Note: the PDK is modified. The flow below ran on IHP SG13G2 with a modified .lib file, in which the cells' delays, pin capacitances and power were randomly rescaled. The results are therefore not those of the original IHP SG13G2. The other PDK files (.lef, .gds, wire RC) are unchanged.

--- src/rtl/mem_arbiter.sv ---
// Two-port arbiter sharing one asynchronous-read distributed memory between an
// instruction-fetch port and a read/write data port, one access per three cycles.
module mem_arbiter #(
  parameter int ADDR_W = 11,
  parameter int DATA_W = 16
) (
  input  logic              clk,
  input  logic              reset,
  input  logic              if_req,
  input  logic [ADDR_W-1:0] if_addr,
  output logic              if_ack,
  output logic [DATA_W-1:0] if_rdata,
  input  logic              dm_req,
  input  logic              dm_we,
  input  logic [ADDR_W-1:0] dm_addr,
  input  logic [DATA_W-1:0] dm_wdata,
  output logic              dm_ack,
  output logic [DATA_W-1:0] dm_rdata,
  output logic [ADDR_W-1:0] mem_a,
  output logic [DATA_W-1:0] mem_d,
  output logic              mem_we,
  input  logic [DATA_W-1:0] mem_spo,
  output logic              busy
);

  typedef enum logic [1:0] {
    IDLE   = 2'd0,
    ACCESS = 2'd1,
    ACK    = 2'd2
  } state_t;

  // Requester identity: 0 = instruction fetch, 1 = data port.
  localparam logic OWNER_IF = 1'b0;
  localparam logic OWNER_DM = 1'b1;

  state_t              state_q, state_d;
  logic                owner_q, owner_d;
  logic                last_grant_q, last_grant_d;
  logic [ADDR_W-1:0]   addr_q, addr_d;
  logic [DATA_W-1:0]   wdata_q, wdata_d;
  logic                we_q, we_d;
  logic [DATA_W-1:0]   if_rdata_q, if_rdata_d;
  logic [DATA_W-1:0]   dm_rdata_q, dm_rdata_d;
  logic                grant_dm;

  // Data port wins when it is the only requester, or on a tie when fetch was served last.
  assign grant_dm = dm_req && (!if_req || (last_grant_q == OWNER_IF));

  always_comb begin
    state_d      = state_q;
    owner_d      = owner_q;
    last_grant_d = last_grant_q;
    addr_d       = addr_q;
    wdata_d      = wdata_q;
    we_d         = we_q;
    if_rdata_d   = if_rdata_q;
    dm_rdata_d   = dm_rdata_q;

    case (state_q)
      IDLE: begin
        if (if_req || dm_req) begin
          state_d      = ACCESS;
          owner_d      = grant_dm ? OWNER_DM : OWNER_IF;
          last_grant_d = grant_dm ? OWNER_DM : OWNER_IF;
          addr_d       = grant_dm ? dm_addr : if_addr;
          wdata_d      = grant_dm ? dm_wdata : '0;
          we_d         = grant_dm && dm_we;
        end
      end
      ACCESS: begin
        state_d = ACK;
        if (!we_q) begin
          if (owner_q == OWNER_DM) begin
            dm_rdata_d = mem_spo;
          end else begin
            if_rdata_d = mem_spo;
          end
        end
      end
      ACK: begin
        state_d = IDLE;
      end
      default: begin
        state_d = IDLE;
      end
    endcase
  end

  always_ff @(posedge clk) begin
    if (reset) begin
      state_q      <= IDLE;
      owner_q      <= OWNER_IF;
      last_grant_q <= OWNER_DM;
      addr_q       <= '0;
      wdata_q      <= '0;
      we_q         <= 1'b0;
      if_rdata_q   <= '0;
      dm_rdata_q   <= '0;
    end else begin
      state_q      <= state_d;
      owner_q      <= owner_d;
      last_grant_q <= last_grant_d;
      addr_q       <= addr_d;
      wdata_q      <= wdata_d;
      we_q         <= we_d;
      if_rdata_q   <= if_rdata_d;
      dm_rdata_q   <= dm_rdata_d;
    end
  end

  // Memory port is only driven during ACCESS; reset gates the write strobe immediately.
  assign mem_a    = (state_q == ACCESS) ? addr_q  : '0;
  assign mem_d    = (state_q == ACCESS) ? wdata_q : '0;
  assign mem_we   = (state_q == ACCESS) && we_q && !reset;

  assign if_ack   = (state_q == ACK) && (owner_q == OWNER_IF);
  assign dm_ack   = (state_q == ACK) && (owner_q == OWNER_DM);
  assign if_rdata = if_rdata_q;
  assign dm_rdata = dm_rdata_q;
  assign busy     = (state_q != IDLE);

endmodule

--- config.mk ---
export PLATFORM = ihp-sg13g2
export DESIGN_NAME = mem_arbiter
export DESIGN_NICKNAME = d
export VERILOG_FILES = /design/src/rtl/mem_arbiter.sv
export SDC_FILE = /design/constraint.sdc
export NUM_CORES = 1
export LEC_CHECK = 0
export BUFFER_PORTS_ARGS = -buffer_cell sg13g2_buf_4
export CORE_MARGIN = 35
export CORE_UTILIZATION = 47
export DETAILED_ROUTE_END_ITERATION = 8
export HOLD_SLACK_MARGIN = 0.03
export LIB_FILES = /design/modified/sg13g2_stdcell_typ_1p20V_25C.lib
export PLACE_DENSITY = 0.79
export SKIP_LAST_GASP = 1
export SYNTH_ARGS = -nofsm -noshare
export SYNTH_HDL_FRONTEND = slang
export SYNTH_SLANG_ARGS = --single-unit
--- constraint.sdc ---
create_clock -name clk -period 0.8 [get_ports clk]
set_input_delay 0.16 -clock clk [delete_from_list [all_inputs] [get_ports clk]]
set_output_delay 0.16 -clock clk [all_outputs]
set_load 0.05 [all_outputs]
--- ihp-sg13g2_excerpts/config.mk ---
# Excerpt of ihp-sg13g2/config.mk
# The design's config.mk overrides what is set with ?=.
export DONT_USE_CELLS += \
sg13g2_lgcp_1 \
sg13g2_sighold \
sg13g2_slgcp_1 \
sg13g2_dfrbp_2
export CORE_MARGIN ?= 17.5
export PLACE_DENSITY ?= 0.65
export MIN_ROUTING_LAYER    ?= Metal2
export MAX_ROUTING_LAYER    ?= Metal5
--- ihp-sg13g2_excerpts/tech.lef ---
# Excerpt of ihp-sg13g2/lef/sg13g2_tech.lef
LAYER Metal1
  TYPE ROUTING ;
  DIRECTION HORIZONTAL ;
  PITCH 0.42 ;
  WIDTH 0.16 ;
END Metal1
LAYER Metal2
  TYPE ROUTING ;
  DIRECTION VERTICAL ;
  PITCH 0.48 ;
  WIDTH 0.20 ;
END Metal2
LAYER Metal3
  TYPE ROUTING ;
  DIRECTION HORIZONTAL ;
  PITCH 0.42 ;
  WIDTH 0.20 ;
END Metal3
LAYER Metal4
  TYPE ROUTING ;
  DIRECTION VERTICAL ;
  PITCH 0.48 ;
  WIDTH 0.20 ;
END Metal4
LAYER Metal5
  TYPE ROUTING ;
  DIRECTION HORIZONTAL ;
  PITCH 0.42 ;
  WIDTH 0.20 ;
END Metal5
# Excerpt of ihp-sg13g2/lef/sg13g2_stdcell.lef
SITE CoreSite
  CLASS CORE ;
  SIZE 0.48 BY 3.78 ;
END CoreSite
--- ihp-sg13g2_excerpts/setRC.tcl ---
# Excerpt of ihp-sg13g2/setRC.tcl
# kohm/um and pF/um, for estimates until the routed wires are extracted.
set_layer_rc -layer Metal2 -resistance 2.53519E-03 -capacitance 1.69121E-04
set_layer_rc -layer Metal3 -resistance 1.54329E-03 -capacitance 1.82832E-04
set_layer_rc -layer Metal4 -resistance 6.31424E-04 -capacitance 1.66454E-04
set_layer_rc -layer Metal5 -resistance 6.84051E-04 -capacitance 8.57431E-05
set_wire_rc -signal -resistance 2.07259E-03 -capacitance 1.73072E-04
set_wire_rc -clock -resistance 2.48603E-03 -capacitance 1.44812E-04
--- ihp-sg13g2_excerpts/modified/cells.lib ---
/* modified .lib: these are not the original PDK's values */
/* An excerpt, not the whole library; the values are the modified ones that the flow read. It holds,
   for a selection of cell families, the type with the most instances after synthesis. Some cells of
   the worst setup path after synthesis are included. Some of that path's arcs have their delay
   table, with only the index points near the path's slews and loads. The other tables are samples,
   cut to their first index points. Other cells, attributes and tables are omitted. */
/* /design/modified/sg13g2_stdcell_typ_1p20V_25C.lib (modified) */
library (sg13g2_stdcell_typ_1p20V_25C) {
  delay_model : table_lookup;
  capacitive_load_unit (1,pf);
  leakage_power_unit : "1pW";
  time_unit : "1ns";
  voltage_unit : "1V";
  input_threshold_pct_fall : 50;
  input_threshold_pct_rise : 50;
  nom_voltage : 1.2;
  output_threshold_pct_fall : 50;
  output_threshold_pct_rise : 50;
  slew_lower_threshold_pct_fall : 20;
  slew_lower_threshold_pct_rise : 20;
  slew_upper_threshold_pct_fall : 80;
  slew_upper_threshold_pct_rise : 80;
  power_lut_template (POWER_7x7ds1) {
    variable_1 : input_transition_time;
    variable_2 : total_output_net_capacitance;
  }
  lu_table_template (TIMING_DELAY_7x7ds1) {
    variable_1 : input_net_transition;
    variable_2 : total_output_net_capacitance;
  }
  power_lut_template (passive_POWER_7x1ds1) {
    variable_1 : input_transition_time;
  }
  cell (sg13g2_a221oi_1) {
    area : 14.5152;
    cell_leakage_power : 184.692;
    pin (Y) {
      direction : "output";
      function : "!((A1*A2)+(B1*B2)+C1)";
      max_capacitance : 0.3;
      timing () {
        related_pin : "A1";
        timing_sense : negative_unate;
        timing_type : combinational;
        cell_rise (TIMING_DELAY_7x7ds1) {
          index_1 ("0.0186, 0.0966, 0.174");
          index_2 ("0.001, 0.0234");
          values ( \
            "0.0715493, 0.205925", \
            "0.0905418, 0.226326", \
            "0.103723, 0.241705" \
          );
        }
      }
    }
    pin (A1) {
      direction : "input";
      capacitance : 0.00261056;
      rise_capacitance : 0.0025883;
      fall_capacitance : 0.00263283;
    }
    pin (A2) {
      direction : "input";
      capacitance : 0.00264217;
      rise_capacitance : 0.00268467;
      fall_capacitance : 0.00259969;
    }
    pin (B1) {
      direction : "input";
      capacitance : 0.00257359;
      rise_capacitance : 0.00256626;
      fall_capacitance : 0.00258091;
    }
    pin (B2) {
      direction : "input";
      capacitance : 0.00265812;
      rise_capacitance : 0.00271502;
      fall_capacitance : 0.00260123;
    }
    pin (C1) {
      direction : "input";
      capacitance : 0.00251319;
      rise_capacitance : 0.00258137;
      fall_capacitance : 0.00244502;
    }
  }
  cell (sg13g2_and2_1) {
    area : 9.072;
    cell_leakage_power : 172.013;
    pin (X) {
      direction : "output";
      function : "(A*B)";
      max_capacitance : 0.3;
      timing () {
        related_pin : "A";
        timing_sense : positive_unate;
        timing_type : combinational;
        cell_rise (TIMING_DELAY_7x7ds1) {
          index_1 ("0.0186, 0.0966, 0.174");
          index_2 ("0.001, 0.0234, 0.039");
          values ( \
            "0.0636456, 0.129679, 0.171634", \
            "0.0945477, 0.161515, 0.203397", \
            "0.114827, 0.182587, 0.224686" \
          );
        }
      }
    }
    pin (A) {
      direction : "input";
      capacitance : 0.00185607;
      rise_capacitance : 0.00185739;
      fall_capacitance : 0.00185474;
    }
    pin (B) {
      direction : "input";
      capacitance : 0.00185137;
      rise_capacitance : 0.00189033;
      fall_capacitance : 0.0018124;
    }
  }
  cell (sg13g2_buf_1) {
    area : 7.2576;
    cell_leakage_power : 176.507;
    pin (X) {
      direction : "output";
      function : "A";
      max_capacitance : 0.3;
      timing () {
        related_pin : "A";
        timing_sense : positive_unate;
        timing_type : combinational;
        cell_rise (TIMING_DELAY_7x7ds1) {
          index_1 ("0.0186, 0.0966");
          index_2 ("0.001, 0.0234");
          values ( \
            "0.0352876, 0.0818736", \
            "0.0589118, 0.105952" \
          );
        }
      }
    }
    pin (A) {
      direction : "input";
      capacitance : 0.00217285;
      rise_capacitance : 0.00220102;
      fall_capacitance : 0.00214469;
    }
  }
  cell (sg13g2_dfrbpq_1) {
    area : 48.9888;
    cell_leakage_power : 1220.13;
    pin (Q) {
      direction : "output";
      function : "IQ";
      max_capacitance : 0.3;
      timing () {
        related_pin : "CLK";
        timing_sense : non_unate;
        timing_type : rising_edge;
        cell_rise (TIMING_DELAY_7x7ds1) {
          index_1 ("0.0186, 0.0966, 0.174");
          index_2 ("0.001, 0.0234, 0.039");
          values ( \
            "0.132865, 0.188323, 0.225141", \
            "0.164801, 0.220747, 0.257664", \
            "0.186619, 0.242462, 0.27937" \
          );
        }
      }
    }
    pin (CLK) {
      direction : "input";
      capacitance : 0.00240962;
      rise_capacitance : 0.00258333;
      fall_capacitance : 0.00220696;
      internal_power () {
        rise_power (passive_POWER_7x1ds1) {
          index_1 ("0.0186, 0.0966, 0.174");
          values ( \
            "0.0185586, 0.0179096, 0.017954" \
          );
        }
      }
    }
    pin (D) {
      direction : "input";
      capacitance : 0.00123507;
      rise_capacitance : 0.00122629;
      fall_capacitance : 0.00124386;
    }
    pin (RESET_B) {
      direction : "input";
      capacitance : 0.00442539;
      rise_capacitance : 0.00443403;
      fall_capacitance : 0.00441819;
    }
    ff (IQ,IQN) {
      clear : "RESET_B'";
      clocked_on : "CLK";
      next_state : "D";
    }
  }
  cell (sg13g2_inv_1) {
    area : 5.4432;
    cell_leakage_power : 93.2447;
    pin (Y) {
      direction : "output";
      function : "!(A)";
      max_capacitance : 0.3;
      timing () {
        related_pin : "A";
        timing_sense : negative_unate;
        timing_type : combinational;
        cell_fall (TIMING_DELAY_7x7ds1) {
          index_1 ("0.0186, 0.0966, 0.174");
          index_2 ("0.001, 0.0234, 0.039");
          values ( \
            "0.013521, 0.0490608, 0.0724934", \
            "0.0269853, 0.080138, 0.105728", \
            "0.0342766, 0.103289, 0.133397" \
          );
        }
      }
    }
    pin (A) {
      direction : "input";
      capacitance : 0.00255203;
      rise_capacitance : 0.00259809;
      fall_capacitance : 0.00250598;
    }
  }
  cell (sg13g2_mux2_1) {
    area : 18.144;
    cell_leakage_power : 440.947;
    pin (X) {
      direction : "output";
      function : "(!S*A0)+(S*A1)";
      max_capacitance : 0.3;
      timing () {
        related_pin : "A0";
        timing_sense : positive_unate;
        timing_type : combinational;
        cell_rise (TIMING_DELAY_7x7ds1) {
          index_1 ("0.0186, 0.0966");
          index_2 ("0.001, 0.0234, 0.039");
          values ( \
            "0.0590995, 0.111927, 0.145133", \
            "0.0856657, 0.138743, 0.172021" \
          );
        }
      }
      internal_power () {
        related_pin : "S";
        rise_power (POWER_7x7ds1) {
          index_1 ("0.0186, 0.0966");
          index_2 ("0.001, 0.0234, 0.039");
          values ( \
            "0.0133429, 0.0139023, 0.0139428", \
            "0.0132086, 0.0137397, 0.0138255" \
          );
        }
      }
    }
    pin (A0) {
      direction : "input";
      capacitance : 0.00264152;
      rise_capacitance : 0.00268186;
      fall_capacitance : 0.00260118;
    }
    pin (A1) {
      direction : "input";
      capacitance : 0.00274038;
      rise_capacitance : 0.00278056;
      fall_capacitance : 0.0027002;
    }
    pin (S) {
      direction : "input";
      capacitance : 0.00479779;
      rise_capacitance : 0.00484176;
      fall_capacitance : 0.00475383;
    }
  }
  cell (sg13g2_nand4_1) {
    area : 10.8864;
    cell_leakage_power : 208.784;
    pin (Y) {
      direction : "output";
      function : "!(A*B*C*D)";
      max_capacitance : 0.3;
      timing () {
        related_pin : "A";
        timing_sense : negative_unate;
        timing_type : combinational;
        cell_rise (TIMING_DELAY_7x7ds1) {
          index_1 ("0.0186, 0.0966");
          index_2 ("0.001, 0.0234, 0.039");
          values ( \
            "0.0226212, 0.0753245, 0.111211", \
            "0.043596, 0.111218, 0.148188" \
          );
        }
      }
    }
    pin (A) {
      direction : "input";
      capacitance : 0.0019523;
      rise_capacitance : 0.00197368;
      fall_capacitance : 0.00193091;
    }
    pin (B) {
      direction : "input";
      capacitance : 0.00204703;
      rise_capacitance : 0.00211275;
      fall_capacitance : 0.00198131;
    }
    pin (C) {
      direction : "input";
      capacitance : 0.00205977;
      rise_capacitance : 0.00213413;
      fall_capacitance : 0.00198541;
    }
    pin (D) {
      direction : "input";
      capacitance : 0.00203955;
      rise_capacitance : 0.00212246;
      fall_capacitance : 0.00195665;
    }
  }
  cell (sg13g2_nor2b_1) {
    area : 9.072;
    cell_leakage_power : 225.346;
    pin (Y) {
      direction : "output";
      function : "!(A+!B_N)";
      max_capacitance : 0.3;
      internal_power () {
        related_pin : "B_N";
        rise_power (POWER_7x7ds1) {
          index_1 ("0.0186, 0.0966");
          index_2 ("0.001, 0.0234");
          values ( \
            "0.00567559, 0.00589316", \
            "0.00554599, 0.00582448" \
          );
        }
      }
    }
    pin (A) {
      direction : "input";
      capacitance : 0.00210491;
      rise_capacitance : 0.00215811;
      fall_capacitance : 0.0020517;
    }
    pin (B_N) {
      direction : "input";
      capacitance : 0.00163147;
      rise_capacitance : 0.00165321;
      fall_capacitance : 0.00160973;
    }
  }
  cell (sg13g2_nor3_1) {
    area : 9.072;
    pin (Y) {
      direction : "output";
      function : "!(A+B+C)";
      max_capacitance : 0.3;
      timing () {
        related_pin : "A";
        timing_sense : negative_unate;
        timing_type : combinational;
        cell_rise (TIMING_DELAY_7x7ds1) {
          index_1 ("0.0186, 0.0966");
          index_2 ("0.0234, 0.039, 0.0648");
          values ( \
            "0.28387, 0.424506, 0.656655", \
            "0.312074, 0.453151, 0.686113" \
          );
        }
      }
    }
    pin (A) {
      direction : "input";
      capacitance : 0.00216791;
      rise_capacitance : 0.00213849;
      fall_capacitance : 0.00219731;
    }
    pin (B) {
      direction : "input";
      capacitance : 0.00217603;
      rise_capacitance : 0.00216911;
      fall_capacitance : 0.00218295;
    }
    pin (C) {
      direction : "input";
      capacitance : 0.00208711;
      rise_capacitance : 0.00214285;
      fall_capacitance : 0.00203136;
    }
  }
  cell (sg13g2_o21ai_1) {
    area : 9.072;
    cell_leakage_power : 303.936;
    pin (Y) {
      direction : "output";
      function : "!((A1+A2)*B1)";
      max_capacitance : 0.3;
      timing () {
        related_pin : "A1";
        timing_sense : negative_unate;
        timing_type : combinational;
        cell_rise (TIMING_DELAY_7x7ds1) {
          index_1 ("0.0186, 0.0966");
          index_2 ("0.001, 0.0234, 0.039");
          values ( \
            "0.0621626, 0.207973, 0.307815", \
            "0.0886739, 0.23811, 0.338215" \
          );
        }
      }
    }
    pin (A1) {
      direction : "input";
      capacitance : 0.00293325;
      rise_capacitance : 0.00301384;
      fall_capacitance : 0.00285266;
    }
    pin (A2) {
      direction : "input";
      capacitance : 0.00290632;
      rise_capacitance : 0.00306896;
      fall_capacitance : 0.00274368;
    }
    pin (B1) {
      direction : "input";
      capacitance : 0.00279238;
      rise_capacitance : 0.00287067;
      fall_capacitance : 0.00271409;
    }
  }
  cell (sg13g2_tiehi) {
    area : 7.2576;
    cell_leakage_power : 118.455;
    pin (L_HI) {
      direction : "output";
      function : "1";
    }
  }
}
Results with the modified .lib:
==> Use of the excerpt's cells after synthesis <==
{ "synth_cells_by_type": {"columns": ["cell", "count", "total_area_um2"], "rows": [
  ["dfrbpq_1", 64, 3135.3],
  ["nor2b_1", 48, 435.5],
  ["and2_1", 41, 372.0],
  ["inv_1", 34, 185.1],
  ["mux2_1", 32, 580.6],
  ["o21ai_1", 31, 281.2],
  ["a221oi_1", 22, 319.3],
  ["buf_1", 20, 145.2],
  ["nand4_1", 17, 185.1],
  ["nor3_1", 2, 18.1],
  ["tiehi", 1, 7.3],
  ["other types (13)", 22, 283.0],
  ["all cells", 334, 5947.6]
]} }

==> Cell delays on the worst setup path before layout <==
No wires, ideal clock.
{ "synth_path_start": {"kind": "reg2out", "launch_clock_arrival_ns": 0.0000} }
{ "synth_arcs": {"columns": ["cell", "arc", "edge_in_out", "input_transition_ns", "output_load_pF", "arc_delay_ns", "t_out_ns"], "rows": [
  ["dfrbpq_1", "CLK to Q", "rise to rise", 0.0000, 0.0097, 0.1468, 0.1468],
  ["inv_1", "A to Y", "rise to fall", 0.0430, 0.0040, 0.0232, 0.1700],
  ["nor3_1", "A to Y", "fall to rise", 0.0161, 0.0500, 0.5225, 0.6926]
]} }
{ "synth_capture": {"arrival_ns": 0.6926, "required_time_ns": 0.6400, "path_slack_ns": -0.0526} }

Results with the modified .lib:
==> metrics <==
status=finished with violations; failing checks=fanout limit, setup timing; post-synthesis sequential area ratio=0.527; Synth area leaders=dfrbpq_1 53%, mux2_1 9.8%, nor2b_1 7.3%; Hold Fails Final Rpt=0; Avg Inst Size Synth=17.8 um^2; Top FF cell, synth=dfrbpq_1; Yosys top cell by area=dfrbpq_1; HP Class=in -> reg; cts bufs inserted=17; share of cells above drive strength 1=0.335; Cell Rows=29; initial antenna violation count=0; DIE HEIGHT=182 um; clk root buf=buf_4; dpl cells=535; critical path launch point type=register; most frequent cells after synthesis=64 x dfrbpq_1, 48 x nor2b_1, 41 x and2_1; slowest stage cell, crit path=dfrbpq_2; Metal3 Resource Use GR=0.0933; Cells after Synth=334; I/O pin count=122; TNS Setup=-5.06 ns; Setup violations, final=46; post-synth cell types=24; pins over their slew limit=0; CTS tree=built; synthesis-stage register bit count=64; Final Core Density=0.755; Final GP Congestion=0.538; P_sw=0.00146 W; synth-to-layout area growth=56.4%; # DRC=0; Leak=529 nW; Crit path arrival time=0.82 ns; Synth Cell Area=0.00595 mm^2; Final Skew=0.00155 ns; hpwl dp=13,100 um; # Max-Cap Violations=0; wl on Metal2=9310 um; wire per inst=28.4 um; max-fanout violation count=1; FMAX=1.02 GHz; vias in the first global route=3,122; clock share of power=0.211; total number of vias=3,028; Starting DRT DRC Count=133; switching part of the total=0.127; vias per cell=5.33; worst rel slew slack=0.944; most used cell, CP=buf_8; Port Buffers=121; Congestion Overflow GR=0; crit path kind=reg -> out; Worst EP required=0.64 ns; Yosys Warn Count=1; Pre-antenna DRT Iters=4; Setup crit end kind=primary output; largest net degree at the start of global routing=17; Int Pwr=0.0101 W; DIE WIDTH=182 um; Worst Tran Pin Value=0.139 ns; Fill cells=539; PnR worst setup slack=-0.183 ns; Antenna Nets Post-Route=0; global-route wire length before repair=23,200 um; total core area=0.0123 mm^2; CTS max path bufs=2; grt Metal4 use=0; die footprint=0.0333 mm^2; PwrDens=1240 mW/mm^2; clock-pin slew on the worst setup and hold paths=0.02 ns; Metal4 wire len=287 um; Clk Latency, worst-skew pair=0.22 ns; Starting Density=0.483; Yosys top cell area share=0.527; GRT Total Usage=0.0631; Metal3 WL=6520 um; Finished Layout Cells=568; VDD IR max=11.9 mV; final wirelength=16,100 um; power share of the sequential group=0.673; most crowded layer after global routing=Metal2; Nets=629; most frequent cell after synthesis=dfrbpq_1; Antenna Cells=0; Tmin final=0.983 ns; Worst path max stage delay=0.15 ns; Metal2 Resource Use GR=0.167; CP Max Fanout=8; Clock Sinks=64; # Taps=0; Comb power frac=0.116; worst-path cell chain=nor2b_2 > buf_2 > buf_8 > and2_1 > buf_8; part of the cycle the worst path needs=1.23; hold_buf cts=0; RSZ-0062 raised after global routing=yes; H-tree levels=4
[area by class of cell]
| cell class | instances | area [um^2] | share of cell area |
|---|---|---|---|
| tie | 64 | 464 | 0.0499 |
| clock buffer | 17 | 392 | 0.0421 |
| sequential | 64 | 3140 | 0.337 |
| timing repair buffer | 183 | 2750 | 0.296 |
| multi-input combinational | 206 | 2370 | 0.255 |
| inverter | 34 | 185 | 0.0199 |
[power by group through the flow]
| stage | registers [W] | logic, W | clock network [W] |
|---|---|---|---|
| 6_report | 0.00774 | 0.00134 | 0.00243 |
| 5_1_grt | 0.00776 | 0.00143 | 0.00259 |
| 4_1_cts | 0.00775 | 0.00128 | 0.00247 |
| 3_5_place_dp | 0.00779 | 0.00118 | 0 |
| 3_3_place_gp | 0.00778 | 0.00115 | 0 |
| 2_1_floorplan | 0.00787 | 0.000610 | 0 |
[timing repair]
item	in CTS	in global routing
pin swaps	10	6
endpoints found under the setup margin	49	80
gates resized for setup	43	11
setup buffers	5	11
[final timing paths]
check	startpoint	end	slack, ns	depth (start not counted)
worst max-delay path	state_q[0]	mem_a[2]	-0.18	5
worst min-delay path	if_addr[1]	addr_q[1]	0.08	3
worst max register to register	state_q[0]	if_rdata[3]	-0.03	5
worst min register to register	addr_q[1]	addr_q[1]	0.22	2
[registers in the layout (all words and copies together) (netlist names)]
signal and cells:
addr_q 11, dm_rdata 16, if_rdata 16, last_grant_q 1, owner_q 1, state_q 2, wdata_q 16, we_q 1
[metal layers]
metal	vias to the layer above	part of all wire
Metal1	1597	-
Metal2	1379	0.58
Metal3	52	0.40
Metal4	0	0.018
Metal5	-	0
[worst max-delay path, delay by kind of cell (launching register included)]
| kind | cells | cell delay, ns |
|---|---|---|
| AND/OR/NAND/NOR | 2 | 0.24 |
| buffers and inverters | 3 | 0.22 |
| flip-flops | 1 | 0.15 |
[layout by cell type, fill, tap and decap left out, types with 3 or more instances in the layout]
cell type  Yosys  layout
buf_4          2      97
tiehi          1      64
dfrbpq_1      64      62
buf_8          2      55
nor2b_1       48      48
buf_1         20      39
inv_1         34      34
mux2_1        32      32
o21ai_1       31      31
a221oi_1      22      22
and2_2         0      21
and2_1        41      20
nand4_1       17      17
buf_2          4       7
nor2_1         3       3
[per-stage QoR]
stage	hold WS (ns)	power [W]	cell area [um^2]	setup slack [ns]
4_1_cts	0.0662	0.0115	9110	-0.196
6_report	0.0772	0.0115	9300	-0.183
2_1_floorplan	0.212	0.00848	6440	-0.0526
3_5_place_dp	0.221	0.00897	8350	-0.0297
5_1_grt	0.0603	0.0118	9300	-0.246
3_3_place_gp	0.221	0.00894	8350	0.0168
[logic make-up (layout without fill, tap and decap cells)]
kind of cell	count (synthesis)	in the layout	synth area share
muxes	32	32	0.0976
buffers and inverters	63	234	0.0821
DFF	64	64	0.527
other	1	64	0.00122
and+or+nand+nor	118	118	0.185
AOI/OAI and AO/OA	56	56	0.106
Note: power is estimated with default switching activity, not from simulation.
